### config.mk
export PLATFORM = ihp-sg13g2
export DESIGN_NAME = mem_arbiter_flat
export DESIGN_NICKNAME = d
export VERILOG_FILES = /design/src/rtl/mem_arbiter_pkg.sv /design/src/rtl/mem_arbiter_if.sv /design/src/rtl/mem_arb_prio.sv /design/src/rtl/mem_arbiter.sv /design/src/flat_wrapper.sv
export SDC_FILE = /design/constraint.sdc
export NUM_CORES = 1
export LEC_CHECK = 0
export ABC_AREA = 1
export BUFFER_PORTS_ARGS = -buffer_cell sg13g2_buf_4
export CAP_MARGIN = 20
export CELL_PAD_IN_SITES_DETAIL_PLACEMENT = 2
export CELL_PAD_IN_SITES_GLOBAL_PLACEMENT = 2
export CORE_MARGIN = 20
export CORE_UTILIZATION = 30
export CTS_BUF_LIST = sg13g2_buf_4 sg13g2_buf_8
export DETAILED_ROUTE_END_ITERATION = 6
export GPL_TIMING_DRIVEN = 0
export PLACE_DENSITY = 0.79
export SLEW_MARGIN = 20
export SYNTH_ARGS = -nofsm -noshare
export SYNTH_HDL_FRONTEND = slang
export SYNTH_SLANG_ARGS = --single-unit
### constraint.sdc
create_clock -name clk -period 1.2 [get_ports clk]
set_input_delay 0.06 -clock clk [delete_from_list [all_inputs] [get_ports clk]]
set_output_delay 0.06 -clock clk [all_outputs]
set_load 0.03 [all_outputs]
### src/rtl/mem_arbiter_pkg.sv
// Shared encodings and helpers for the fetch/load-store memory arbiter.
package mem_arbiter_pkg;

  typedef enum logic [1:0] {
    WIDTH_B = 2'b00,
    WIDTH_H = 2'b01,
    WIDTH_W = 2'b10,
    WIDTH_X = 2'b11
  } width_e;

  typedef enum logic {
    OWN_IF = 1'b0,
    OWN_D  = 1'b1
  } owner_e;

  localparam int unsigned STARVE_LIMIT_DEF = 4;
  localparam int unsigned STARVE_MAX       = 15;

  // Fetches are always full words; width 11 is never legal.
  function automatic logic misaligned(input logic is_fetch, input width_e width,
                                      input logic [1:0] lsb);
    logic bad;
    bad = 1'b0;
    if (is_fetch) begin
      bad = (lsb != 2'b00);
    end else begin
      unique case (width)
        WIDTH_B: bad = 1'b0;
        WIDTH_H: bad = lsb[0];
        WIDTH_W: bad = (lsb != 2'b00);
        default: bad = 1'b1;
      endcase
    end
    return bad;
  endfunction

endpackage

### src/rtl/mem_arbiter_if.sv
// Requester and memory-side signals of the arbiter, grouped in one bundle.
interface mem_arbiter_if #(
  parameter int ADDR_W = 32
);
  logic              if_req;
  logic [ADDR_W-1:0] if_addr;
  logic              if_gnt;
  logic              if_rvalid;
  logic [31:0]       if_rdata;
  logic              if_err;

  logic              d_req;
  logic [ADDR_W-1:0] d_addr;
  logic              d_write;
  logic [1:0]        d_width;
  logic [31:0]       d_wdata;
  logic              d_gnt;
  logic              d_rvalid;
  logic [31:0]       d_rdata;
  logic              d_err;

  logic [ADDR_W-1:0] mem_addr;
  logic [31:0]       mem_wdata;
  logic [1:0]        mem_width;
  logic              mem_write;
  logic [31:0]       mem_rdata;

  modport slave (
    input  if_req, if_addr, d_req, d_addr, d_write, d_width, d_wdata, mem_rdata,
    output if_gnt, if_rvalid, if_rdata, if_err, d_gnt, d_rvalid, d_rdata, d_err,
           mem_addr, mem_wdata, mem_width, mem_write
  );

  modport master (
    output if_req, if_addr, d_req, d_addr, d_write, d_width, d_wdata, mem_rdata,
    input  if_gnt, if_rvalid, if_rdata, if_err, d_gnt, d_rvalid, d_rdata, d_err,
           mem_addr, mem_wdata, mem_width, mem_write
  );
endinterface

### src/rtl/mem_arb_prio.sv
// Grant selection: data wins by default, a fetch that has lost STARVE_LIMIT
// consecutive cycles wins once.
module mem_arb_prio
  import mem_arbiter_pkg::*;
#(
  parameter int unsigned STARVE_LIMIT = STARVE_LIMIT_DEF
) (
  input  logic clk,
  input  logic rst,
  input  logic if_req_i,
  input  logic d_req_i,
  output logic if_gnt_o,
  output logic d_gnt_o
);

  logic [3:0] starve_q, starve_d;
  logic       starved;

  assign starved = (starve_q >= 4'(STARVE_LIMIT));

  always_comb begin
    if_gnt_o = 1'b0;
    d_gnt_o  = 1'b0;
    if (!rst) begin
      if_gnt_o = if_req_i & (~d_req_i | starved);
      d_gnt_o  = d_req_i & ~if_gnt_o;
    end
  end

  always_comb begin
    starve_d = starve_q;
    if (!if_req_i || if_gnt_o) begin
      starve_d = '0;
    end else if (starve_q != 4'(STARVE_MAX)) begin
      starve_d = starve_q + 4'd1;
    end
  end

  always_ff @(posedge clk) begin
    if (rst) starve_q <= '0;
    else     starve_q <= starve_d;
  end

endmodule

### src/rtl/mem_arbiter.sv
// Single-port memory arbiter: grant in N, memory access in N+1, response in N+2.
module mem_arbiter
  import mem_arbiter_pkg::*;
#(
  parameter int unsigned STARVE_LIMIT = STARVE_LIMIT_DEF,
  parameter int          ADDR_W       = 32
) (
  input logic          clk,
  input logic          rst,
  mem_arbiter_if.slave bus
);

  logic if_gnt, d_gnt;

  mem_arb_prio #(.STARVE_LIMIT(STARVE_LIMIT)) u_prio (
    .clk      (clk),
    .rst      (rst),
    .if_req_i (bus.if_req),
    .d_req_i  (bus.d_req),
    .if_gnt_o (if_gnt),
    .d_gnt_o  (d_gnt)
  );

  assign bus.if_gnt = if_gnt;
  assign bus.d_gnt  = d_gnt;

  // Stage p1: issue register, drives the memory
  logic              vld_p1_q,   vld_p1_d;
  owner_e            own_p1_q,   own_p1_d;
  logic [ADDR_W-1:0] addr_p1_q,  addr_p1_d;
  logic [31:0]       wdata_p1_q, wdata_p1_d;
  width_e            width_p1_q, width_p1_d;
  logic              write_p1_q, write_p1_d;
  logic              err_p1_q,   err_p1_d;

  always_comb begin
    vld_p1_d   = 1'b0;
    own_p1_d   = own_p1_q;
    addr_p1_d  = addr_p1_q;
    wdata_p1_d = wdata_p1_q;
    width_p1_d = width_p1_q;
    write_p1_d = write_p1_q;
    err_p1_d   = err_p1_q;
    if (if_gnt) begin
      vld_p1_d   = 1'b1;
      own_p1_d   = OWN_IF;
      addr_p1_d  = bus.if_addr;
      width_p1_d = WIDTH_W;
      write_p1_d = 1'b0;
      err_p1_d   = misaligned(1'b1, WIDTH_W, bus.if_addr[1:0]);
    end else if (d_gnt) begin
      vld_p1_d   = 1'b1;
      own_p1_d   = OWN_D;
      addr_p1_d  = bus.d_addr;
      wdata_p1_d = bus.d_wdata;
      width_p1_d = width_e'(bus.d_width);
      write_p1_d = bus.d_write;
      err_p1_d   = misaligned(1'b0, width_e'(bus.d_width), bus.d_addr[1:0]);
    end
  end

  always_ff @(posedge clk) begin
    if (rst) begin
      vld_p1_q   <= 1'b0;
      own_p1_q   <= OWN_IF;
      addr_p1_q  <= '0;
      wdata_p1_q <= '0;
      width_p1_q <= WIDTH_B;
      write_p1_q <= 1'b0;
      err_p1_q   <= 1'b0;
    end else begin
      vld_p1_q   <= vld_p1_d;
      own_p1_q   <= own_p1_d;
      addr_p1_q  <= addr_p1_d;
      wdata_p1_q <= wdata_p1_d;
      width_p1_q <= width_p1_d;
      write_p1_q <= write_p1_d;
      err_p1_q   <= err_p1_d;
    end
  end

  assign bus.mem_addr  = addr_p1_q;
  assign bus.mem_wdata = wdata_p1_q;
  assign bus.mem_width = width_p1_q;
  // A store sitting in the issue stage while rst is high must not commit.
  assign bus.mem_write = vld_p1_q & (own_p1_q == OWN_D) & write_p1_q & ~err_p1_q & ~rst;

  // Stage p2: response register
  logic        vld_p2_q,   vld_p2_d;
  owner_e      own_p2_q,   own_p2_d;
  logic [31:0] rdata_p2_q, rdata_p2_d;
  logic        err_p2_q,   err_p2_d;

  always_comb begin
    vld_p2_d   = vld_p1_q;
    own_p2_d   = own_p2_q;
    rdata_p2_d = rdata_p2_q;
    err_p2_d   = err_p2_q;
    if (vld_p1_q) begin
      own_p2_d   = own_p1_q;
      err_p2_d   = err_p1_q;
      rdata_p2_d = (write_p1_q || err_p1_q) ? 32'd0 : bus.mem_rdata;
    end
  end

  always_ff @(posedge clk) begin
    if (rst) begin
      vld_p2_q   <= 1'b0;
      own_p2_q   <= OWN_IF;
      rdata_p2_q <= '0;
      err_p2_q   <= 1'b0;
    end else begin
      vld_p2_q   <= vld_p2_d;
      own_p2_q   <= own_p2_d;
      rdata_p2_q <= rdata_p2_d;
      err_p2_q   <= err_p2_d;
    end
  end

  assign bus.if_rvalid = vld_p2_q & (own_p2_q == OWN_IF);
  assign bus.d_rvalid  = vld_p2_q & (own_p2_q == OWN_D);
  assign bus.if_rdata  = rdata_p2_q;
  assign bus.d_rdata   = rdata_p2_q;
  assign bus.if_err    = bus.if_rvalid & err_p2_q;
  assign bus.d_err     = bus.d_rvalid & err_p2_q;

endmodule

### src/flat_wrapper.sv
// flat-port wrapper written by rule: the top's interface ports become plain ports
module mem_arbiter_flat import mem_arbiter_pkg::*;
#(
  parameter int unsigned STARVE_LIMIT = STARVE_LIMIT_DEF,
  parameter int          ADDR_W       = 32
)
  (clk, rst, bus_if_req, bus_if_addr, bus_d_req, bus_d_addr, bus_d_write, bus_d_width, bus_d_wdata, bus_mem_rdata, bus_if_gnt, bus_if_rvalid, bus_if_rdata, bus_if_err, bus_d_gnt, bus_d_rvalid, bus_d_rdata, bus_d_err, bus_mem_addr, bus_mem_wdata, bus_mem_width, bus_mem_write);
  mem_arbiter_if #(.ADDR_W(ADDR_W)) bus_i ();
  input logic clk;
  input logic rst;
  input wire logic [$bits(bus_i.if_req)-1:0] bus_if_req;
  input wire logic [$bits(bus_i.if_addr)-1:0] bus_if_addr;
  input wire logic [$bits(bus_i.d_req)-1:0] bus_d_req;
  input wire logic [$bits(bus_i.d_addr)-1:0] bus_d_addr;
  input wire logic [$bits(bus_i.d_write)-1:0] bus_d_write;
  input wire logic [$bits(bus_i.d_width)-1:0] bus_d_width;
  input wire logic [$bits(bus_i.d_wdata)-1:0] bus_d_wdata;
  input wire logic [$bits(bus_i.mem_rdata)-1:0] bus_mem_rdata;
  output wire logic [$bits(bus_i.if_gnt)-1:0] bus_if_gnt;
  output wire logic [$bits(bus_i.if_rvalid)-1:0] bus_if_rvalid;
  output wire logic [$bits(bus_i.if_rdata)-1:0] bus_if_rdata;
  output wire logic [$bits(bus_i.if_err)-1:0] bus_if_err;
  output wire logic [$bits(bus_i.d_gnt)-1:0] bus_d_gnt;
  output wire logic [$bits(bus_i.d_rvalid)-1:0] bus_d_rvalid;
  output wire logic [$bits(bus_i.d_rdata)-1:0] bus_d_rdata;
  output wire logic [$bits(bus_i.d_err)-1:0] bus_d_err;
  output wire logic [$bits(bus_i.mem_addr)-1:0] bus_mem_addr;
  output wire logic [$bits(bus_i.mem_wdata)-1:0] bus_mem_wdata;
  output wire logic [$bits(bus_i.mem_width)-1:0] bus_mem_width;
  output wire logic [$bits(bus_i.mem_write)-1:0] bus_mem_write;
  assign bus_i.if_req = bus_if_req;
  assign bus_i.if_addr = bus_if_addr;
  assign bus_i.d_req = bus_d_req;
  assign bus_i.d_addr = bus_d_addr;
  assign bus_i.d_write = bus_d_write;
  assign bus_i.d_width = bus_d_width;
  assign bus_i.d_wdata = bus_d_wdata;
  assign bus_i.mem_rdata = bus_mem_rdata;
  assign bus_if_gnt = bus_i.if_gnt;
  assign bus_if_rvalid = bus_i.if_rvalid;
  assign bus_if_rdata = bus_i.if_rdata;
  assign bus_if_err = bus_i.if_err;
  assign bus_d_gnt = bus_i.d_gnt;
  assign bus_d_rvalid = bus_i.d_rvalid;
  assign bus_d_rdata = bus_i.d_rdata;
  assign bus_d_err = bus_i.d_err;
  assign bus_mem_addr = bus_i.mem_addr;
  assign bus_mem_wdata = bus_i.mem_wdata;
  assign bus_mem_width = bus_i.mem_width;
  assign bus_mem_write = bus_i.mem_write;
  mem_arbiter #(.STARVE_LIMIT(STARVE_LIMIT), .ADDR_W(ADDR_W)) u_core (.clk(clk), .rst(rst), .bus(bus_i));
endmodule
# Word level (Yosys, flattened, before mapping)
# Cells that the tools add are included.
# W data, S select, Z words.
dict set report op_classes {
  add_sub_neg 1
  n_lt_le_gt_ge 1
  eq_ne 3
  mux 12
  bitwise 17
  reduce_logical 10
}
# operator count
set op_table {}
lappend op_table {{$mux W32} 3}
lappend op_table {{$and A1 B1 Y1} 10}
lappend op_table {{$mux W1} 6}
lappend op_table {{$not A1 Y1} 6}
lappend op_table {{$reduce_bool A2 Y1} 3}
lappend op_table {{$add A4 B1 Y4 const B} 1}
lappend op_table {{$ge A4 B3 Y1 const B} 1}
lappend op_table {{$mux W2} 2}
lappend op_table {{$ne A4 B4 Y1 const B} 1}
lappend op_table {{$reduce_or A2 Y1} 2}
lappend op_table {{$pmux W1 S3} 1}
lappend op_table {{$eq A2 B1 Y1 const B} 1}
lappend op_table {{$eq A2 B2 Y1 const B} 1}
lappend op_table {{$logic_not A2 Y1} 1}
lappend op_table {{$logic_or A1 B1 Y1} 2}
lappend op_table {{$reduce_and A2 Y1} 1}
lappend op_table {{$logic_not A1 Y1} 1}
lappend op_table {{$or A1 B1 Y1} 1}
dict set report totals {
  reg_bits 109
  in_bits 135
  out_inout_bits 137
  wordCells 57
}

# Longest topological paths before layout
# Gate-level depths: netlist (run 1).
dict set report depth {
  ltp_word 8
  depth_mapped 11
  mapped_depth_nobuf 9
}

# Hierarchy
# A second synthesis (run 1) with hierarchy kept.
dict set report unflattened {
  hier_cells 504
  hier_area_um2 8958.9
}
# module n_inst cells_per_inst area_per_inst_um2 seq_area_each_um2
set by_module_without_submodules {}
lappend by_module_without_submodules {mem_arbiter 1 477 8570.6 5143.8}
lappend by_module_without_submodules {mem_arb_prio 1 27 388.3 196.0}

# Worst setup path before layout (run 1)
# Ideal clock, no wire load.
dict set report synth_timing {
  kind {reg2reg}
  startpoint {register u_core.u_prio.starve_q[2]}
  endpoint {register u_core.width_p1_q[0] (netlist: u_core.bus.mem_width[0])}
  setup_time_ns 0.125
  arrival_ns 0.859
  required_ns 1.075
  slack_ns 0.216
  path_stages_with_launch 11
  n_path_buf 2
  synth_period_minus_slack_ns 0.984
  path_cell_list {dfrbpq_1 > nor2_2 > nand2_2 > nand2_2 > nand2_2 > inv_4 > nand2_2 > buf_16 > buf_16 > inv_2 > a21oi_1}
}
dict set report synth_via {
  elab_chain_cells 6
  word_cells_on_any_way 8
  classes_between {1 x order compare; 2 x mux; 4 x bitwise; 1 x reduce/logical}
}
# element line
set synth_lines {}
lappend synth_lines {{start, declared} mem_arb_prio.sv:16} ;# logic [3:0] starve_q, starve_d;
lappend synth_lines {{start signal, assigned} mem_arb_prio.sv:41} ;# else starve_q <= starve_d;
lappend synth_lines {{$ge A4 B3 Y1} mem_arb_prio.sv:19} ;# assign starved = (starve_q >= 4'(STARVE_LIMIT));
lappend synth_lines {{$or A1 B1 Y1} mem_arb_prio.sv:25} ;# if_gnt_o = if_req_i & (~d_req_i | starved);
lappend synth_lines {{$and A1 B1 Y1} mem_arb_prio.sv:25}
lappend synth_lines {{$not A1 Y1} mem_arb_prio.sv:26} ;# d_gnt_o = d_req_i & ~if_gnt_o;
lappend synth_lines {{$and A1 B1 Y1} mem_arb_prio.sv:26}
lappend synth_lines {{$mux W1} mem_arb_prio.sv:24} ;# if (!rst) begin
lappend synth_lines {{net bus_d_gnt} flat_wrapper.sv:23} ;# output wire logic [$bits(bus_i.d_gnt)-1:0] bus_d_gnt;
lappend synth_lines {{end signal, assigned} mem_arbiter.sv:76} ;# width_p1_q <= width_p1_d;
lappend synth_lines {{end, declared} mem_arbiter.sv:32} ;# width_e width_p1_q, width_p1_d;
# The timed path passes the listed nets, and every way through them passes these cells.
# A chain may end at the register's enable or synchronous reset.

# Worst setup path in the final report (run 1)
dict set report layout_timing {
  startpoint {register u_core.u_prio.starve_q[2]}
  endpoint {register u_core.wdata_p1_q[10] (netlist: u_core.bus.mem_wdata[10])}
}
dict set report layout_via {
  elab_chain_cells 7
  word_cells_on_any_way 9
  classes_between {1 x order compare; 2 x mux; 5 x bitwise; 1 x reduce/logical}
}
# element line
set layout_lines {}
lappend layout_lines {{$ge A4 B3 Y1 (*)} mem_arb_prio.sv:19}
lappend layout_lines {{$or A1 B1 Y1 (*)} mem_arb_prio.sv:25}
lappend layout_lines {{$and A1 B1 Y1 (*)} mem_arb_prio.sv:25}
lappend layout_lines {{$not A1 Y1} mem_arb_prio.sv:26}
lappend layout_lines {{$and A1 B1 Y1} mem_arb_prio.sv:26}
lappend layout_lines {{$mux W1} mem_arb_prio.sv:24}
lappend layout_lines {{$reduce_and A2 Y1 (no source line) (*)} -}
lappend layout_lines {{end signal, assigned} mem_arbiter.sv:75} ;# wdata_p1_q <= wdata_p1_d;
lappend layout_lines {{end, declared} mem_arbiter.sv:31} ;# logic [31:0] wdata_p1_q, wdata_p1_d;
# Mark *: on every way between the ends. The rest lies on a longest branch, timed or not.

==> results.cfg, run 1 <==
[logic_synthesis]
avgSynthCellArea_um2 = 16.5
seq_area_frac_synth = 0.549
synth_cell_types = 27
syn_inst = 588
netlist_area_mm2 = 0.00973
ys_top_cells_by_area = dfrbpq_1 (55%), o21ai_1 (5.8%), nor2_2 (4.9%)
synth_top_area_cell = dfrbpq_1
synth_seq_cells = 109
synth_warnings = 1
synth_top_cell_area_share = 0.549

[final_layout]
antennaDiodeCount = 0
finalNonFillerCells = 1093
layout_commonest_cell = buf_4
fillCellCount = 1928
nNetsFinal = 1227
drive_gt1_frac = 0.385
mostFrequentLayoutCells = buf_4 (274), tiehi (109), dfrbpq_1 (107)
area_growth_syn_to_layout_pct = 72.9

[critical_path]
cp.required_ns = 1.29
start_kind = register
worst-setup-path-type = register to register
crit_fanout = 8
critPathCaptureType = register
cp_data_arrival_time_ns = 1.30

[routing]
wl_um = 36200
antenna_left = 0
avgViaCountPerCell = 4.92
drt_iter0_drc = 199
drtPass1Iterations = 4
drt_drc_violations_left = 0
via_count = 5378
routedWlPerCell_um = 33.1

[timing]
fanout_violations = 1
finalHoldViolations = 0
max_slew_margin = 0.887
fin_ws_ns = -0.00819
final.min_clock_period_ns = 1.21
maxSlewViolCount = 0
rsz0062_at_grt = true
worstMarginPinSlew_ns = 0.284
setup_violations = 3
finalClockSkew_ns = 0.00466
period_share = 1.01
clock.fmax_ghz = 0.828

[power_and_ir_drop]
total_power_w = 0.00891
max-vdd-ir-drop_uv = 22400
cellPowerDensity_mw_per_mm2 = 529
power.static_leakage_nw = 1040

[placement]
place_inst = 1003
post-dp-hpwl_um = 27600
numPortBuffers = 270
gp_congestion = 0.598

[clock_tree]
cts_max_level = 4
clkLatencyLatePin_ns = 0.24
root_buffer = buf_8
cts_buffers = 17
path_clk_slew_ns = 0.04
clockBufferDepth = 2
cts_sinks = 109
cts_tree = built

[floorplan]
die_y_um = 220
core_area_mm2 = 0.0312
num_tap_cells = 0
dieArea_mm2 = 0.0484
start_util = 0.312
boundaryPins = 272
die_width_um = 220
rows = 46

[grt]
gr-total-overflow = 0
grt_pass1_vias = 6082
grt_max_degree = 17
grt_pass1_wl_um = 51100
grt_usage = 0.0973
antenna_found_initial = 0

[hold_path]
hold_class = input port to register

[status]
violations = max-fanout violations, negative setup slack
outcome = complete, but fails checks

[flow_run]
max_cap_viol_count = 0
-- metal layers --
metal	wire length [µm]	global-route usage	part of all wire
Metal2	20900	0.256	0.58
Metal3	15000	0.144	0.41
Metal4	327	0.00174	0.0090
Metal5	0	0	0
-- report_power, final --
| part | internal, W | switching (W) |
|---|---|---|
| Clock | 0.00104 | 0.000944 |
| Combinational | 0.000873 | 0.000791 |
| Sequential | 0.00516 | 0.0000916 |
-- worst max-delay path: stages, from the launching register on --
cell      delay [ns]
dfrbpq_2        0.19
nor2_2          0.06
nand2_2         0.06
nand2_2         0.06
nand2_2         0.08
inv_4           0.05
nand2_2         0.10
buf_16          0.12
buf_16          0.08
buf_16          0.07
buf_16          0.07
o21ai_1         0.12
-- state kept, by name, summed over array words and instances, names as in the netlist --
signal and cells:
u_core.bus.mem_addr 32, u_core.bus.mem_width 2, u_core.err_p2_q 1, u_core.u_prio.starve_q 4
u_core.own_p1_q 1, u_core.write_p1_q 1, u_core.bus.mem_wdata 32, u_core.bus.d_rdata 32
u_core.vld_p2_q 1, u_core.err_p1_q 1, u_core.vld_p1_q 1, u_core.own_p2_q 1
-- timing repair --
action	in CTS	in global routing
hold endpoints to repair	43	1
pin swaps	3	14
endpoints found under the setup margin	87	93
setup buffers	20	16
hold buffers	43	1
resized for setup	57	49
-- area by class of cell --
type	instances	area (µm²)	area share
multi-input cells	339	3190	0.189
flip-flops and latches	109	5340	0.318
inverters	70	408	0.0243
clock inverters	3	16.3	0.000971
repair buffers	381	5880	0.349
plain buffers	64	789	0.0469
tie cells	110	798	0.0475
clock buffers	17	401	0.0238
-- logic make-up (layout without fill, tap and decap cells) --
family,count (synthesis),in the layout,synth area share
buffers and inverters,138,535,0.124
other,2,110,0.00149
xor gates and xnor gates,2,2,0.00298
AOI/OAI and AO/OA,104,104,0.103
DFF,109,109,0.549
and+or+nand+nor,233,233,0.219
-- metrics by stage --
step / util / area, µm² / TNS [ns] / setup WS [ns] / hold slack [ns]
2_1_floorplan: - / 10500 / 0 / 0.216 / 0.163
3_3_place_gp: 0.462 / 14400 / 0 / 0.0680 / 0.233
3_5_place_dp: 0.471 / 14700 / -41.11 / -0.801 / 0.239
4_1_cts: 0.527 / 16500 / -4.52 / -0.130 / 0.000315
5_1_grt: 0.539 / 16800 / -2.71 / -0.0983 / -0.00147
6_report: 0.539 / 16800 / -0.0172 / -0.00819 / 0.0148
-- worst paths after layout --
kind	cells after the start	from	slack (ns)	endpoint
worst max-delay path	11	u_core.u_prio.starve_q[2]	-0.008	u_core.bus.mem_wdata[10]
worst min-delay path	3	bus_mem_rdata[14]	0.01	u_core.bus.d_rdata[14]
worst max register to register	11	u_core.u_prio.starve_q[2]	-0.008	u_core.bus.mem_wdata[10]
worst min register to register	2	u_core.bus.mem_wdata[7]	0.30	u_core.bus.mem_wdata[7]
-- cells in the mapped netlist --
library cell     n
nand3_1         34
o21ai_1         62
nor2b_2         23
nor2b_1         18
nand2_1         51
nor2_2          44
buf_16           4
dfrbpq_1       109
inv_1           65
nand4_1          9
xnor2_1          1
nor3_2           1
nor2_1          44
buf_4            2
nor3_1           5
dlygate4sd2_1    1
buf_2            8
inv_2            3
a22oi_1         32
tielo            1
a21oi_1         10
xor2_1           1
inv_4            2
buf_1           45
buf_8            8
tiehi            1
nand2_2          4
(Power assumes the default switching activity.)
==> run 2, diff against run 1 <==
--- a/config.mk
+++ b/config.mk
@@ -16,6 +16,7 @@
 export DETAILED_ROUTE_END_ITERATION = 6
 export GPL_TIMING_DRIVEN = 0
 export PLACE_DENSITY = 0.79
+export SKIP_CTS_REPAIR_TIMING = 1
 export SLEW_MARGIN = 20
 export SYNTH_ARGS = -nofsm -noshare
 export SYNTH_HDL_FRONTEND = slang
==> constraint.sdc (replaced) <==
create_clock -name clk -period 1.4 [get_ports clk]
set_input_delay 0.07 -clock clk [delete_from_list [all_inputs] [get_ports clk]]
set_output_delay 0.07 -clock clk [all_outputs]
set_load 0.03 [all_outputs]
==> run 2 against run 1 <==
Design area shrank 6.4%. Worst setup slack better by 0.028 ns. Flip-flop and latch count did not move. Non-clock buffer count decreased by 33. Combinational power shrank 24%. Critical endpoint is now bus_d_gnt. Largest power group unchanged. Wire length decreased by 8.3%. Total power shrank 16%. Highest routed layer unchanged. The run ends with max-fanout violations unresolved. Clock skew about the same.
==> results.cfg, run 2 (synthesis results as in run 1) <==
[clock_tree]
clkLatencyLatePin_ns = 0.24
root_buffer = buf_8
path_clk_slew_ns = 0.03
cts_sinks = 109
cts_buffers = 17
clockBufferDepth = 2
cts_max_level = 4
cts_tree = built

[final_layout]
utilization = 0.504
nNetsFinal = 1194
mostFrequentLayoutCells = buf_4 (272), tiehi (109), dfrbpq_1 (107)
fillCellCount = 2012
drive_gt1_frac = 0.376
finalNonFillerCells = 1060
area_growth_syn_to_layout_pct = 61.8
layout_commonest_cell = buf_4
stdcell_area_mm2 = 0.0157
antennaDiodeCount = 0

[routing]
routedWlPerCell_um = 31.3
drtPass1Iterations = 4
via_count = 5103
antenna_left = 0
drt_iter0_drc = 163
drt_drc_violations_left = 0
wl_um = 33200
avgViaCountPerCell = 4.81

[hold_path]
whs_path_depth = 3
hold_class = input port to register
hp-start = bus_d_write
min_to = u_core.write_p1_q

[grt]
gr-total-overflow = 0
grt_max_degree = 17
antenna_found_initial = 0
grt_pass1_wl_um = 46500
grt_pass1_vias = 5673
grt_usage = 0.0891

[timing]
finalHoldViolations = 0
rsz0062_at_grt = true
worstMarginPinSlew_ns = 0.288
max_slew_margin = 0.885
setup_violations = 0
maxSlewViolCount = 0
final.min_clock_period_ns = 1.38
finalClockSkew_ns = 0.00427
clock.fmax_ghz = 0.724
fin_ws_ns = 0.0193
period_share = 0.986
fanout_violations = 1

[placement]
pre_cts_ws_ns = -0.601
gp_congestion = 0.598
post-dp-hpwl_um = 27600
numPortBuffers = 270
place_inst = 1003
dpl-instance-area_mm2 = 0.0147

[critical_path]
r2r-start = u_core.u_prio.starve_q[2]
cp_data_arrival_time_ns = 1.31
critPathCaptureType = primary output
crit_fanout = 8
worst-setup-path-type = register to primary output
r2r_setup_slack_ns = 0.07
r2r-end = u_core.bus.mem_addr[4]
cp.required_ns = 1.33
start_kind = register
r2r_cells = 14

[floorplan]
start_util = 0.312
boundaryPins = 272
dieArea_mm2 = 0.0484
num_tap_cells = 0
die_width_um = 220
rows = 46
core_area_mm2 = 0.0312
die_y_um = 220

[power_and_ir_drop]
max-vdd-ir-drop_uv = 18000
total_power_w = 0.00744
cellPowerDensity_mw_per_mm2 = 473
power.static_leakage_nw = 1070

[flow_run]
max_cap_viol_count = 0

[status]
violations = max-fanout violations
outcome = complete, but fails checks
## run 2: cell count changes in the layout (fill, tap and decap cells not counted), sizes merged
| cell | delta |
|---|---|
| dlygate4sd3 | -22 |
| buf | -11 |
## run 2: how the worst max path moves through the flow
stage	slack (ns)	depth (start not counted)	start	endpoint
floorplan	0.42	10	u_core.u_prio.starve_q[2]	u_core.bus.mem_width[0]
global placement	0.27	11	u_core.u_prio.starve_q[2]	u_core.bus.mem_addr[17]
detailed placement	-0.60	13	u_core.u_prio.starve_q[2]	u_core.bus.mem_wdata[3]
CTS	-0.82	13	u_core.u_prio.starve_q[2]	bus_d_gnt
global route	-0.08	13	u_core.u_prio.starve_q[3]	bus_d_gnt
finish	0.02	13	u_core.u_prio.starve_q[2]	bus_d_gnt
## run 2: critical path: stages, from the launching register on
cell and delay [ns]:
dfrbpq_2 0.19, nor2_2 0.05, nand2_2 0.06, nand2_2 0.06
buf_8 0.09, nand2_2 0.06, inv_4 0.05, nand2_2 0.07
buf_16 0.09, buf_16 0.09, buf_16 0.08, buf_16 0.08
inv_8 0.03, buf_16 0.07
## run 2: where the power goes
part / switching [W] / internal (W)
Clock: 0.000783 / 0.000893
Combinational: 0.000628 / 0.000635
Sequential: 0.0000760 / 0.00443
Total: 0.00149 / 0.00596
## run 2: layout make-up
class	instances	area [µm²]	area share
repair buffers	344	4800	0.305
clock inverters	3	16.3	0.00104
clock buffers	17	401	0.0255
plain buffers	68	813	0.0516
tie cells	110	798	0.0507
flip-flops and latches	109	5340	0.339
inverters	70	408	0.0259
multi-input cells	339	3170	0.201
## run 2: per-stage QoR
stage	hold slack, ns	setup TNS [ns]
2_1_floorplan	0.173	0
4_1_cts	-0.0164	-28.01
6_report	0.00551	0
3_5_place_dp	0.249	-26.77
5_1_grt	0.000721	-0.111
3_3_place_gp	0.243	0
## run 2: routing by layer
| layer | global-route usage | share of wire | up-vias | wire (µm) |
|---|---|---|---|---|
| Metal2 | 0.228 | 0.56 | 2295 | 18600 |
| Metal5 | 0 | 0 | - | 0 |
| Metal1 | - | - | 2785 | - |
| Metal3 | 0.137 | 0.43 | 23 | 14300 |
| Metal4 | 0.000915 | 0.010 | 0 | 341 |
